## src/rtl/cabac_pkg.sv

```systemverilog
// Shared CABAC constants and types.
//   WIN_BITS    : window width / largest per-cycle consume
//   BUF_BITS    : shift-buffer capacity in bits
//   MAX_CONSUME : largest legal consume_n
//   consume_t   : consume-count type, also used by the decoder core for numBits
//   cnt_t       : buffered-bit count, 0..BUF_BITS
package cabac_pkg;
    localparam int WIN_BITS    = 16;
    localparam int BUF_BITS    = 32;
    localparam int MAX_CONSUME = 16;

    typedef logic [4:0] consume_t;
    typedef logic [5:0] cnt_t;
endpackage

```

## src/rtl/cabac_bit_feeder_if.sv

```systemverilog
// Upstream slice-data byte stream, valid/ready handshake.
//   byte_in    : data byte, MSB is the earliest bitstream bit
//   byte_valid : byte_in is valid
//   byte_ready : sink accepts a byte this cycle
interface cabac_bit_feeder_if;
    logic [7:0] byte_in;
    logic       byte_valid;
    logic       byte_ready;

    modport master (output byte_in, output byte_valid, input byte_ready);
    modport slave  (input byte_in, input byte_valid, output byte_ready);
endinterface

```

## src/rtl/cabac_bit_buffer.sv

```systemverilog
// Combinational next-state datapath of the bit feeder: consume, then align,
// then byte insertion, all from the registered buffer and count.
//   buf_q/cnt_q : registered buffer (left-aligned) and bit count
//   consume_n   : bits consumed this cycle
//   align       : drop bits up to the next byte boundary after consume
//   ins_en      : a byte is accepted this cycle
//   ins_byte    : accepted byte
//   buf_d/cnt_d : next buffer and count
//   adv         : bits retired this cycle (consume + align)
//   illegal     : consume request rejected
module cabac_bit_buffer
    import cabac_pkg::*;
(
    input  logic [BUF_BITS-1:0] buf_q,
    input  cnt_t                cnt_q,
    input  consume_t            consume_n,
    input  logic                align,
    input  logic                ins_en,
    input  logic [7:0]          ins_byte,
    output logic [BUF_BITS-1:0] buf_d,
    output cnt_t                cnt_d,
    output logic [4:0]          adv,
    output logic                illegal
);
    logic [BUF_BITS-1:0] b1, b2, ins;
    cnt_t                c1, c2;
    logic [2:0]          d;

    always_comb begin
        illegal = (consume_n > consume_t'(MAX_CONSUME)) || ({1'b0, consume_n} > cnt_q);

        // A rejected consume leaves the state untouched, but align and
        // ingest still operate on the unchanged count.
        c1 = illegal ? cnt_q : cnt_q - {1'b0, consume_n};
        b1 = illegal ? buf_q : buf_q << consume_n;

        // Count is a multiple of 8 exactly when the next bit is byte aligned.
        d  = align ? c1[2:0] : 3'd0;
        b2 = b1 << d;
        c2 = c1 - {3'b0, d};

        // byte_ready guarantees c2 <= 24, so the byte always fits.
        ins   = {ins_byte, {(BUF_BITS-8){1'b0}}} >> c2;
        buf_d = ins_en ? (b2 | ins) : b2;
        cnt_d = ins_en ? c2 + 6'd8 : c2;

        adv = (illegal ? 5'd0 : consume_n) + {2'b0, d};
    end
endmodule

```

## src/rtl/cabac_bit_feeder.sv

```systemverilog
// CABAC bitstream front-end. Buffers slice-data bytes MSB first and presents
// the next 16 unconsumed bits to the arithmetic decoder core.
//   clk, reset    : clock, async active-high reset
//   byte_if       : upstream byte handshake (slave side)
//   consume_n     : bits consumed by the core this cycle (0..16)
//   align         : discard to next byte boundary after consume
//   flush         : synchronous clear, highest priority
//   win           : next 16 bits, win[15] oldest
//   win_valid     : at least 16 bits buffered
//   bit_count     : buffered bits, 0..32
//   bits_consumed : running consumed-bit total, wraps mod 2^24
//   err           : sticky illegal-consume flag, cleared by flush
module cabac_bit_feeder
    import cabac_pkg::*;
(
    input  logic                clk,
    input  logic                reset,
    cabac_bit_feeder_if.slave   byte_if,
    input  consume_t            consume_n,
    input  logic                align,
    input  logic                flush,
    output logic [WIN_BITS-1:0] win,
    output logic                win_valid,
    output cnt_t                bit_count,
    output logic [23:0]         bits_consumed,
    output logic                err
);
    logic [BUF_BITS-1:0] buf_q, buf_d;
    cnt_t                cnt_q, cnt_d;
    logic [4:0]          adv;
    logic                illegal;
    logic                accept;

    // Ready depends only on the registered count (and flush), never on this
    // cycle's consume, so there is no combinational path from the core.
    assign byte_if.byte_ready = (cnt_q <= cnt_t'(BUF_BITS - 8)) && !flush;
    assign accept             = byte_if.byte_valid && byte_if.byte_ready;

    cabac_bit_buffer u_buf (
        .buf_q     (buf_q),
        .cnt_q     (cnt_q),
        .consume_n (consume_n),
        .align     (align),
        .ins_en    (accept),
        .ins_byte  (byte_if.byte_in),
        .buf_d     (buf_d),
        .cnt_d     (cnt_d),
        .adv       (adv),
        .illegal   (illegal)
    );

    always_ff @(posedge clk or posedge reset) begin
        if (reset) begin
            buf_q         <= '0;
            cnt_q         <= '0;
            bits_consumed <= '0;
            err           <= 1'b0;
        end else if (flush) begin
            buf_q         <= '0;
            cnt_q         <= '0;
            bits_consumed <= '0;
            err           <= 1'b0;
        end else begin
            buf_q         <= buf_d;
            cnt_q         <= cnt_d;
            bits_consumed <= bits_consumed + {19'b0, adv};
            err           <= err | illegal;
        end
    end

    // Priming and running states both reduce to "16 or more bits buffered";
    // a starved upstream in steady state simply drops win_valid again.
    assign win       = buf_q[BUF_BITS-1 -: WIN_BITS];
    assign win_valid = (cnt_q >= cnt_t'(WIN_BITS));
    assign bit_count = cnt_q;
endmodule

```

## src/flat_wrapper.sv

```systemverilog
// flat-port wrapper written by rule: the top's interface ports become plain ports
module cabac_bit_feeder_flat import cabac_pkg::*;
  (clk, reset, consume_n, align, flush, win, win_valid, bit_count, bits_consumed, err, byte_if_byte_in, byte_if_byte_valid, byte_if_byte_ready);
  cabac_bit_feeder_if byte_if_i ();
  input  logic clk;
  input  logic reset;
  input  consume_t consume_n;
  input  logic align;
  input  logic flush;
  output logic [WIN_BITS-1:0] win;
  output logic win_valid;
  output cnt_t bit_count;
  output logic [23:0] bits_consumed;
  output logic err;
  input wire logic [$bits(byte_if_i.byte_in)-1:0] byte_if_byte_in;
  input wire logic [$bits(byte_if_i.byte_valid)-1:0] byte_if_byte_valid;
  output wire logic [$bits(byte_if_i.byte_ready)-1:0] byte_if_byte_ready;
  assign byte_if_i.byte_in = byte_if_byte_in;
  assign byte_if_i.byte_valid = byte_if_byte_valid;
  assign byte_if_byte_ready = byte_if_i.byte_ready;
  cabac_bit_feeder u_core (.clk(clk), .reset(reset), .byte_if(byte_if_i), .consume_n(consume_n), .align(align), .flush(flush), .win(win), .win_valid(win_valid), .bit_count(bit_count), .bits_consumed(bits_consumed), .err(err));
endmodule
```

## config.mk

```make
export PLATFORM = asap7
export DESIGN_NAME = cabac_bit_feeder_flat
export DESIGN_NICKNAME = d
export VERILOG_FILES = /design/src/rtl/cabac_pkg.sv /design/src/rtl/cabac_bit_feeder_if.sv /design/src/rtl/cabac_bit_buffer.sv /design/src/rtl/cabac_bit_feeder.sv /design/src/flat_wrapper.sv
export SDC_FILE = /design/constraint.sdc
export NUM_CORES = 1
export LEC_CHECK = 0
export ABC_AREA = 1
export BUFFER_PORTS_ARGS = -buffer_cell BUFx2_ASAP7_75t_R
export CAP_MARGIN = 20
export CELL_PAD_IN_SITES_DETAIL_PLACEMENT = 0
export CELL_PAD_IN_SITES_GLOBAL_PLACEMENT = 1
export CORE_MARGIN = 1
export CORE_UTILIZATION = 46
export CORNER = WC
export CTS_BUF_LIST = BUFx2_ASAP7_75t_R BUFx4_ASAP7_75t_R BUFx8_ASAP7_75t_R
export CTS_CLUSTER_DIAMETER = 20
export CTS_CLUSTER_SIZE = 16
export DETAILED_ROUTE_END_ITERATION = 10
export PLACE_DENSITY_LB_ADDON = 0.2
export SYNTH_ARGS = -nofsm -noshare
export SYNTH_HDL_FRONTEND = slang
export SYNTH_SLANG_ARGS = --single-unit
```

## constraint.sdc

```tcl
# times in ps, capacitances in fF
create_clock -name clk -period 1465 [get_ports clk]
set_clock_uncertainty 20 [all_clocks]
set_input_delay 73.25 -clock clk [delete_from_list [all_inputs] [get_ports clk]]
set_output_delay 73.25 -clock clk [all_outputs]
set_load 1 [all_outputs]
```

==> key figures, run 1 <==
Detailed routing
  • Number of antenna-violating nets in the routed design: 0
  • Vias: about 9600
  • Number of optimization iterations in the first detailed-route pass: 4
  • Average wire length per cell after detail routing: between 2 and 2.5 um
  • Total wire length after detailed routing: about 3000 um
  • DRT iter0 DRCs: 259
  • # DRC: 0
  • Drt via density: about 7.5

Floorplan
  • Count of pins on the block boundary: 67
  • Die W: roughly 18 um
  • Row count: just under 60
  • Die outline height: roughly 18 um
  • Initial Util: 0.466
  • Core box area: ~260 sq um
  • Area enclosed by the die boundary: between 300 and 400 sq um

Power and ir drop
  • Leak Pwr: between 1000 and 1500 nW
  • Switching power: 0.0618 mW
  • Switching power as a share of total power: 0.477
  • Cell-internal power: between 0.06 and 0.07 mW
  • Logic pwr share: 0.525
  • Clk pwr share: 0.238
  • Peak VDD IR: 0.000508 V
  • Overall Power: 0.129 mW
  • Power density over cell area: 1020 nW/um^2
  • Fraction of power consumed by sequential logic: 0.238

Timing
  • Pin slew with the least headroom to its limit: about 250 ps
  • Fin crit share: 0.804
  • Aggregate negative setup slack: 0 ps
  • Final-layout worst hold slack: ~18 ps
  • Slew Viols, Final: 0
  • Normalized max-slew margin: 0.234
  • Highest clock rate: about 850 MHz
  • Unrepaired setup endpoints after global routing: false
  • Final Hold Vio Count: 0
  • Final critical delay including setup and external delays: 1178 ps
  • Finish-stage setup viols: 0
  • Crit path setup slack, layout: 287 ps

Yosys
  • Main area contributors after synthesis: DFFASRHQNx1_ASAP7_75t_R 20%, AOI21x1_ASAP7_75t_R 12%, NOR2x1_ASAP7_75t_R 10%, OAI21x1_ASAP7_75t_R 8.9%, AO21x1_ASAP7_75t_R 8.8%
  • Fraction of post-synthesis cell area in the top cell type by area: 0.201
  • Yosys top cell by area: DFFASRHQNx1_ASAP7_75t_R
  • Syn Std Cell Area: around 120 sq um
  • Synthesized area per cell: roughly 0.11 sq um
  • Distinct cells, synth: 36
  • Sequential fraction of the synthesis area: 0.201
  • Post-Synthesis Cells: 1086
  • Share of synthesized registers carrying an async set or reset: 1.00
  • Register bit count reported by yosys: 63
  • Most frequent cells after synthesis: 141 x NOR2x1_ASAP7_75t_R, 126 x AOI21x1_ASAP7_75t_R, 120 x AO21x1_ASAP7_75t_R
  • Main synth FF type: DFFASRHQNx1_ASAP7_75t_R
  • Yosys synthesis warning count: 1
  • Count leader, synth: NOR2x1_ASAP7_75t_R

Worst setup path
  • Startpoint-to-endpoint class of the critical path: reg2reg
  • Crit Path Max Fanout: 26
  • Signal arrival time at the worst endpoint: around 1200 ps
  • Critical Path Source Type: flip-flop
  • Endpoint type of the worst setup path: flip-flop
  • Worst path required time: between 1500 and 2000 ps

Place
  • Cell total after placement: 1263
  • Final GP Congestion: 0.627
  • DP Worst Slack: 204 ps
  • Dpl hpwl: roughly 2400 um
  • Post-detailed-placement cell area: around 120 sq um
  • Input/output buffers: 66

Clock network
  • Count of instances resized after the clock tree is built: 0
  • Clock sink count: 63
  • Total number of H-tree levels: 3
  • Worst skew pair latency: 96 ps
  • TritonCTS clock tree: built
  • Clock tree root buffer cell: BUFx4_ASAP7_75t_R
  • TritonCTS buffer count: 9
  • Clock-pin slew on the worst setup and hold paths: approximately 37 ps
  • Number of buffers inserted by hold repair at cts: 1
  • Clk buf depth: 2
  • Post-CTS setup buffers: 0

Finish
  • Area growth, synth to finish: 6.77%
  • Count of placed standard cells in the final layout, fillers left out: around 1300
  • Final non-filler cell area: ~130 sq um
  • N_diodes: 0
  • Net count of the finished layout: roughly 1200
  • Final Core Density: 0.497
  • Fraction of layout cells with a size suffix above 1: 0.213

Min path
  • Type of the most critical hold path: in2reg

Global routing
  • Total track usage: 0.110
  • Vias in the first global route: 8394
  • Maximum number of pins on one net before global-route repair: 42
  • First-pass GRT wire length: roughly 4500 um
  • Total global routing overflow: 0

Run
  • Maximum Capacitance Violations: 0

Run status
  • Result of the run: completed
## state kept, by name (all words and copies together), names as in the netlist
register,flops
u_core.buf_q,32
u_core.bits_consumed,24
u_core.bit_count,6
u_core.err,1
## cell type report
| class | instances | area [sq um] |
|---|---|---|
| Clock buffer | 10 | 1.09 |
| Clock inverter | 6 | 1.05 |
| Fill cell | 1524 | 129 |
| Inverter | 120 | 5.47 |
| Multi-Input combinational cell | 819 | 83.4 |
| Sequential cell | 63 | 23.9 |
| Tap cell | 118 | 3.44 |
| Tie cell | 63 | 2.76 |
| Timing Repair Buffer | 81 | 5.92 |
## power groups by stage
stage	sequential [mW]	clock, mW	combinational, mW
floorplan	0.0305	0	0.0601
global route	0.0310	0.0322	0.0714
global placement	0.0315	0	0.0677
detailed placement	0.0315	0	0.0676
CTS	0.0307	0.0309	0.0678
finish	0.0308	0.0308	0.0679
## cells by family (layout without fill, tap and decap cells)
group	count (synthesis)	after routing	synth area share
AOI/OAI and AO/OA	404	404	0.371
xor gates and xnor gates	8	8	0.0108
adders and majority gates	6	6	0.0103
buffers and inverters	203	217	0.0978
DFF	63	63	0.201
other	1	63	0.000368
and+or+nand+nor	401	401	0.309
## worst paths after layout
| kind | from | end | slack, ps | cells after the start |
|---|---|---|---|---|
| max reg2reg | u_core.bit_count[0] | u_core.bits_consumed[16] | 287 | 22 |
| max in group asynchronous | reset | u_core.buf_q[30] | 1221 | 4 |
| max | u_core.bit_count[0] | u_core.bits_consumed[16] | 287 | 22 |
| min in group asynchronous | reset | u_core.bits_consumed[7] | 20 | 3 |
| min reg2reg | u_core.bits_consumed[12] | u_core.bits_consumed[12] | 74 | 1 |
| min | align | u_core.buf_q[2] | 18 | 3 |
## critical path, cell delays in order, from the launching register on
cell,delay (ps)
DFFASRHQNx1_ASAP7_75t_R,104
AND2x2_ASAP7_75t_R,47
FAx1_ASAP7_75t_R,51
INVx1_ASAP7_75t_R,46
AOI21x1_ASAP7_75t_R,27
OAI21x1_ASAP7_75t_R,39
OAI21x1_ASAP7_75t_R,39
NAND2x2_ASAP7_75t_R,65
NOR2x1_ASAP7_75t_R,44
XOR2x2_ASAP7_75t_R,69
AND2x2_ASAP7_75t_R,110
XOR2x2_ASAP7_75t_R,63
AND2x2_ASAP7_75t_R,38
FAx1_ASAP7_75t_R,34
FAx1_ASAP7_75t_R,81
NOR2x1_ASAP7_75t_R,51
INVx1_ASAP7_75t_R,27
OAI21x1_ASAP7_75t_R,20
AOI21x1_ASAP7_75t_R,33
OAI21x1_ASAP7_75t_R,49
NOR2x1_ASAP7_75t_R,40
NAND3x1_ASAP7_75t_R,21
AOI21x1_ASAP7_75t_R,19
## cells in the final DEF (no fill, tap or decap), types with 3 or more instances in the layout
cell | synthesis | routed
AND2x2_ASAP7_75t_R | 93 | 93
AND3x1_ASAP7_75t_R | 26 | 26
AND4x1_ASAP7_75t_R | 7 | 7
AND5x1_ASAP7_75t_R | 3 | 3
AO21x1_ASAP7_75t_R | 120 | 120
AO22x1_ASAP7_75t_R | 6 | 6
AO32x1_ASAP7_75t_R | 5 | 5
AOI21x1_ASAP7_75t_R | 126 | 126
AOI22x1_ASAP7_75t_R | 23 | 23
BUFx2_ASAP7_75t_R | 75 | 80
BUFx4_ASAP7_75t_R | 0 | 9
DFFASRHQNx1_ASAP7_75t_R | 63 | 63
FAx1_ASAP7_75t_R | 6 | 6
INVx1_ASAP7_75t_R | 112 | 109
INVx2_ASAP7_75t_R | 6 | 8
INVx3_ASAP7_75t_R | 1 | 3
NAND2x1_ASAP7_75t_R | 85 | 85
NAND2x2_ASAP7_75t_R | 4 | 4
NAND3x1_ASAP7_75t_R | 11 | 11
NOR2x1_ASAP7_75t_R | 141 | 141
NOR2x2_ASAP7_75t_R | 3 | 3
NOR3x1_ASAP7_75t_R | 3 | 3
OA21x2_ASAP7_75t_R | 28 | 28
OAI21x1_ASAP7_75t_R | 91 | 91
OR2x2_ASAP7_75t_R | 3 | 3
OR3x1_ASAP7_75t_R | 21 | 21
TIEHIx1_ASAP7_75t_R | 1 | 63
XOR2x2_ASAP7_75t_R | 7 | 7
## per-layer routing
| metal | vias up | routed length, um | global-route usage |
|---|---|---|---|
| M1 | 3659 | - | - |
| M2 | 5363 | 1310 | 0.298 |
| M3 | 501 | 1350 | 0.201 |
| M4 | 63 | 243 | 0.0189 |
| M5 | 0 | 60 | 0.0199 |
| M6 | 0 | 0 | 0 |
| M7 | - | 0 | 0 |
(Power assumes the default switching activity.)
==> run 2: changes to the inputs <==
==> constraint.sdc (replaced) <==
# times in ps, capacitances in fF
create_clock -name clk -period 1230 [get_ports clk]
set_clock_uncertainty 20 [all_clocks]
set_input_delay 61.5 -clock clk [delete_from_list [all_inputs] [get_ports clk]]
set_output_delay 61.5 -clock clk [all_outputs]
set_load 1 [all_outputs]
==> key figures, run 2 (synthesis results as in run 1) <==
Floorplan
  • Area enclosed by the die boundary: about 330 sq um
  • Row count: 59
  • Core box area: about 260 sq um
  • Count of pins on the block boundary: 67
  • Initial Util: 0.466
  • Die outline height: between 15 and 20 um
  • Die W: ~18 um

Worst setup path
  • Crit Path Max Fanout: 14
  • Signal arrival time at the worst endpoint: between 1000 and 1500 ps
  • Launching point of the worst reg2reg path: u_core.bit_count[0]
  • Worst path required time: 1271 ps
  • Startpoint-to-endpoint class of the critical path: reg2reg
  • Worst reg-to-reg setup slack: roughly 140 ps
  • Critical Path Source Type: flip-flop
  • Endpoint type of the worst setup path: flip-flop
  • R2R Path End: u_core.bits_consumed[10]
  • Worst Reg-to-Reg Cells: 22

Detailed routing
  • Total length of routed M3 wires: roughly 1400 um
  • Number of antenna-violating nets in the routed design: 0
  • M2 wire length: between 1000 and 1500 um
  • DRT iter0 DRCs: about 170
  • # DRC: 0
  • M4 wirelength from detailed routing: ~250 um
  • Vias: about 9600
  • Drt via density: ~7.4
  • Number of optimization iterations in the first detailed-route pass: 3
  • Average wire length per cell after detail routing: ~2.3 um
  • Total wire length after detailed routing: slightly above 3000 um

Power and ir drop
  • Leak Pwr: between 1000 and 1500 nW
  • Fraction of power consumed by sequential logic: 0.240
  • Switching power as a share of total power: 0.484
  • Switching power: between 0.07 and 0.08 mW
  • Overall Power: 0.152 mW
  • Power density over cell area: between 1000 and 1500 nW/um^2
  • Clk pwr share: 0.225
  • Peak VDD IR: slightly above 0.0005 V
  • Cell-internal power: 0.0771 mW
  • Logic pwr share: 0.534

Global routing
  • First-pass GRT wire length: approximately 4600 um
  • Total global routing overflow: 0
  • Maximum number of pins on one net before global-route repair: 53
  • Total track usage: 0.113
  • Vias in the first global route: roughly 8500

Finish
  • Most frequent cells in the layout: 141 x NOR2x1_ASAP7_75t_R, 126 x AOI21x1_ASAP7_75t_R, 120 x AO21x1_ASAP7_75t_R, 109 x INVx1_ASAP7_75t_R, 93 x AND2x2_ASAP7_75t_R
  • Commonest non-fill, non-tap cell in the layout: NOR2x1_ASAP7_75t_R
  • Area growth, synth to finish: 7.06%
  • Net count of the finished layout: about 1200
  • Largest register by flop count: u_core.buf_q
  • N_diodes: 0
  • Largest register FFs: 32
  • Fraction of layout cells with a size suffix above 1: 0.217

Timing
  • Final-layout worst hold slack: 3.74 ps
  • Fin crit share: 0.887
  • Highest clock rate: about 920 MHz
  • Slew Viols, Final: 0
  • Final Hold Vio Count: 0
  • Unrepaired setup endpoints after global routing: false
  • Pin slew with the least headroom to its limit: between 200 and 300 ps
  • Finish-stage setup viols: 0
  • Final critical delay including setup and external delays: about 1100 ps
  • Normalized max-slew margin: 0.171
  • Aggregate negative setup slack: 0 ps

Clock network
  • Clk buf depth: 2
  • Clock tree root buffer cell: BUFx4_ASAP7_75t_R
  • Count of instances resized after the clock tree is built: 0
  • TritonCTS clock tree: built
  • Worst skew pair latency: slightly below 100 ps
  • Clock sink count: 63
  • Clock-pin slew on the worst setup and hold paths: between 30 and 40 ps
  • TritonCTS buffer count: 9
  • Total number of H-tree levels: 3

Place
  • Input/output buffers: between 60 and 70
  • Final GP Congestion: between 0.6 and 0.7
  • Dpl hpwl: ~2400 um

Run status
  • Result of the run: completed

Run
  • Maximum Capacitance Violations: 0

Min path
  • Type of the most critical hold path: in2async
[run 2: timing repair]
action / 4_1_cts / 5_1_grt
setup buffers: 0 / 0
endpoints found under the setup margin: 0 / 0
hold endpoints to repair: 36 / 0
hold buffers: 1 / 0
[run 2: worst max-delay path by stage]
stage,startpoint,endpoint,slack [ps],depth (start not counted)
after detailed placement,consume_n[1],u_core.bits_consumed[10],137,22
after global routing,u_core.bit_count[0],u_core.bits_consumed[15],93,19
final,u_core.bit_count[0],u_core.bits_consumed[10],139,22
after CTS,u_core.bit_count[0],u_core.bits_consumed[10],143,22
after global placement,consume_n[1],u_core.buf_q[30],151,19
after floorplan,u_core.bit_count[0],u_core.bits_consumed[10],172,23
[run 2: area by class of cell]
class	count	area, sq um
fill	1532	128
multi-input combinational	819	83.4
sequential	63	23.9
timing repair buffer	87	6.40
inverter	120	5.47
tap	118	3.44
tie	63	2.76
clock inverter	7	1.09
clock buffer	9	0.919
[run 2: routing by layer]
layer  share of wire  vias up  global-route usage
M6                 0        0                   0
M3              0.45      527               0.203
M2              0.45     5318               0.312
M5             0.019        0              0.0194
M4             0.083       59              0.0193
M7                 0        -                   0
M1                 -     3671                   -
[run 2: power groups by stage]
| stage | Clock, mW | Combinational (mW) | Sequential, mW |
|---|---|---|---|
| floorplan | 0 | 0.0713 | 0.0363 |
| global placement | 0 | 0.0809 | 0.0374 |
| detailed placement | 0 | 0.0807 | 0.0375 |
| CTS | 0.0351 | 0.0810 | 0.0365 |
| global route | 0.0367 | 0.0855 | 0.0368 |
| finish | 0.0343 | 0.0814 | 0.0366 |
[run 2: worst max-delay path, cell delays in order, from the launching register on]
cell	delay, ps
DFFASRHQNx1_ASAP7_75t_R	111
AND2x2_ASAP7_75t_R	52
FAx1_ASAP7_75t_R	67
INVx1_ASAP7_75t_R	44
AOI21x1_ASAP7_75t_R	32
OAI21x1_ASAP7_75t_R	25
OAI21x1_ASAP7_75t_R	46
NAND2x2_ASAP7_75t_R	58
NOR2x1_ASAP7_75t_R	38
XOR2x2_ASAP7_75t_R	57
AND2x2_ASAP7_75t_R	38
XOR2x2_ASAP7_75t_R	52
AND2x2_ASAP7_75t_R	37
FAx1_ASAP7_75t_R	34
FAx1_ASAP7_75t_R	76
NOR2x1_ASAP7_75t_R	51
AOI21x1_ASAP7_75t_R	29
OAI21x1_ASAP7_75t_R	36
NAND2x2_ASAP7_75t_R	39
NAND2x1_ASAP7_75t_R	36
NOR2x1_ASAP7_75t_R	32
NAND2x1_ASAP7_75t_R	20
AOI21x1_ASAP7_75t_R	18
[run 2: through the flow]
step	std cells	cell area [sq um]	utilization	worst slack (ps)
4_1_cts	1286	127	0.498	143
6_report	1286	127	0.498	139
3_3_place_gp	1269	125	0.490	151
2_1_floorplan	1148	122	-	172
3_5_place_dp	1269	125	0.490	137
5_1_grt	1286	127	0.498	93.4
==> run 3: changes to the inputs <==
--- a/config.mk
+++ b/config.mk
@@ -10,8 +10,7 @@
 export CAP_MARGIN = 20
 export CELL_PAD_IN_SITES_DETAIL_PLACEMENT = 0
 export CELL_PAD_IN_SITES_GLOBAL_PLACEMENT = 1
-export CORE_MARGIN = 1
-export CORE_UTILIZATION = 46
+export CORE_UTILIZATION = 40
 export CORNER = WC
 export CTS_BUF_LIST = BUFx2_ASAP7_75t_R BUFx4_ASAP7_75t_R BUFx8_ASAP7_75t_R
 export CTS_CLUSTER_DIAMETER = 20
@@ -21,3 +20,4 @@
 export SYNTH_ARGS = -nofsm -noshare
 export SYNTH_HDL_FRONTEND = slang
 export SYNTH_SLANG_ARGS = --single-unit
+export TNS_END_PERCENT = 1
==> key figures, run 3 (synthesis results as in run 1) <==
Run status
  • Result of the run: completed

Detailed routing
  • Vias: between 9000 and 10000
  • Average wire length per cell after detail routing: approximately 2.4 um
  • # DRC: 0
  • DRT iter0 DRCs: roughly 210
  • M2 wire length: between 1000 and 1500 um
  • Number of optimization iterations in the first detailed-route pass: 4
  • M4 wirelength from detailed routing: 217 um
  • Drt via density: between 7 and 8
  • Total wire length after detailed routing: between 3000 and 4000 um
  • Number of antenna-violating nets in the routed design: 0
  • Total length of routed M3 wires: ~1400 um

Global routing
  • Total global routing overflow: 0
  • Vias in the first global route: 8410
  • Total track usage: 0.101
  • First-pass GRT wire length: between 4000 and 5000 um
  • Maximum number of pins on one net before global-route repair: 53

Clock network
  • Clk buf depth: 2
  • Total number of H-tree levels: 3
  • Clock sink count: 63
  • Clock-pin slew on the worst setup and hold paths: roughly 34 ps
  • Worst skew pair latency: roughly 93 ps
  • Clock tree root buffer cell: BUFx4_ASAP7_75t_R
  • Post-CTS setup buffers: 0
  • TritonCTS clock tree: built
  • TritonCTS buffer count: 9
  • Count of instances resized after the clock tree is built: 0

Min path
  • Count of cells along the worst hold path: 3
  • Type of the most critical hold path: in2reg
  • Worst hold start: align
  • Hold EP: u_core.buf_q[2]

Power and ir drop
  • Logic pwr share: 0.536
  • Cell-internal power: 0.0799 mW
  • Clk pwr share: 0.221
  • Fraction of power consumed by sequential logic: 0.244
  • Peak VDD IR: around 0.00056 V
  • Power density over cell area: 1190 nW/um^2
  • Leak Pwr: 1480 nW
  • Switching power: roughly 0.070 mW
  • Switching power as a share of total power: 0.462

Worst setup path
  • Launching point of the worst reg2reg path: u_core.bit_count[0]
  • Worst Reg-to-Reg Cells: 21
  • R2R Path End: u_core.bits_consumed[16]
  • Launch point of the worst path: u_core.bit_count[0]
  • Critical Path Source Type: flip-flop
  • Endpoint type of the worst setup path: flip-flop
  • Worst reg-to-reg setup slack: 161 ps
  • Signal arrival time at the worst endpoint: between 1000 and 1500 ps
  • Worst path required time: 1269 ps
  • Startpoint-to-endpoint class of the critical path: reg2reg
  • Crit Path Max Fanout: 16

Timing
  • Final Hold Vio Count: 0
  • Fin crit share: 0.869
  • Highest clock rate: between 900 and 1000 MHz
  • Unrepaired setup endpoints after global routing: false
  • Aggregate negative setup slack: 0 ps
  • Final critical delay including setup and external delays: 1069 ps
  • Normalized max-slew margin: 0.188
  • Finish-stage setup viols: 0
  • Slew Viols, Final: 0
  • Pin slew with the least headroom to its limit: between 200 and 300 ps
  • Final-layout worst hold slack: just under 8 ps

Floorplan
  • Area enclosed by the die boundary: 370 sq um
  • Row count: 63
  • Core box area: 292 sq um
  • Initial Util: 0.407
  • Die outline height: around 19 um
  • Count of pins on the block boundary: 67
  • Die W: just under 20 um

Finish
  • Net count of the finished layout: about 1200
  • N_diodes: 0
  • Area growth, synth to finish: 6.91%
  • Multi-input gate area in the final layout: about 83 sq um
  • Register area: 23.9 sq um
  • Largest register by flop count: u_core.buf_q
  • Final-layout fill cell count: roughly 1700
  • Most frequent cells in the layout: 141 x NOR2x1_ASAP7_75t_R, 126 x AOI21x1_ASAP7_75t_R, 120 x AO21x1_ASAP7_75t_R, 109 x INVx1_ASAP7_75t_R, 93 x AND2x2_ASAP7_75t_R
  • Largest register FFs: 32
  • Fraction of layout cells with a size suffix above 1: 0.217
  • Commonest non-fill, non-tap cell in the layout: NOR2x1_ASAP7_75t_R

Place
  • Final GP Congestion: around 0.58
  • Dpl hpwl: ~2500 um
  • Input/output buffers: 66

Run
  • Maximum Capacitance Violations: 0
## run 3: changes by cell type in the layout (fill, tap and decap cells not counted), sizes merged
cell	delta
BUF	+3
CKINVDC	-2
INV	-2
## run 3: critical path, cell delays in order (launching register included)
cell and delay [ps]:
DFFASRHQNx1_ASAP7_75t_R 103, AND2x2_ASAP7_75t_R 49, FAx1_ASAP7_75t_R 63, INVx1_ASAP7_75t_R 43
AOI21x1_ASAP7_75t_R 31, INVx1_ASAP7_75t_R 22, AOI21x1_ASAP7_75t_R 25, AOI21x1_ASAP7_75t_R 33
OAI21x1_ASAP7_75t_R 33, AOI21x1_ASAP7_75t_R 36, INVx3_ASAP7_75t_R 63, FAx1_ASAP7_75t_R 112
FAx1_ASAP7_75t_R 61, FAx1_ASAP7_75t_R 80, NOR2x1_ASAP7_75t_R 51, INVx1_ASAP7_75t_R 27
OAI21x1_ASAP7_75t_R 21, AOI21x1_ASAP7_75t_R 33, OAI21x1_ASAP7_75t_R 46, NOR2x1_ASAP7_75t_R 39
NAND3x1_ASAP7_75t_R 21, AOI21x1_ASAP7_75t_R 19
## run 3: worst max-delay path by stage
stage | to | slack [ps]
final | u_core.bits_consumed[16] | 161
after detailed placement | u_core.bits_consumed[10] | 152
after global placement | u_core.bits_consumed[10] | 160
after CTS | u_core.bits_consumed[16] | 157
after global routing | u_core.bits_consumed[10] | 111
after floorplan | u_core.bits_consumed[10] | 172
## run 3: through the flow
step	std cells	cell area [sq um]	total power [mW]	worst slack [ps]	util
4_1_cts	1293	127	0.152	157	0.435
3_3_place_gp	1277	126	0.118	160	0.430
5_1_grt	1293	127	0.158	111	0.435
2_1_floorplan	1148	122	0.108	172	-
3_5_place_dp	1277	126	0.118	152	0.430
6_report	1293	127	0.151	161	0.435
## run 3: area by class of cell
cell class / count / area share
Tie cell: 63 / 0.0217
Inverter: 120 / 0.0430
Clock buffer: 12 / 0.0105
Tap cell: 126 / 0.0289
Timing Repair Buffer: 87 / 0.0507
Sequential cell: 63 / 0.188
Clock inverter: 3 / 0.00172
Multi-Input combinational cell: 819 / 0.656
## run 3: metal layers
metal / vias to the layer above / share of wire / track usage
M5: 0 / 0.019 / 0.0201
M2: 5329 / 0.45 / 0.273
M6: 0 / 0 / 0
M1: 3670 / - / -
M4: 65 / 0.071 / 0.0141
M3: 502 / 0.46 / 0.187
M7: - / 0 / 0
## run 3: timing repair
action | in CTS | in global routing
hold buffers | 1 | 0
hold endpoints to repair | 38 | 0
endpoints found under the setup margin | 0 | 0
## run 3: power groups by stage
stage	sequential (mW)	clock [mW]	combinational, mW
after CTS	0.0367	0.0339	0.0811
final	0.0369	0.0334	0.0811
after global placement	0.0376	0	0.0809
after detailed placement	0.0376	0	0.0808
after floorplan	0.0363	0	0.0713
after global routing	0.0370	0.0354	0.0854
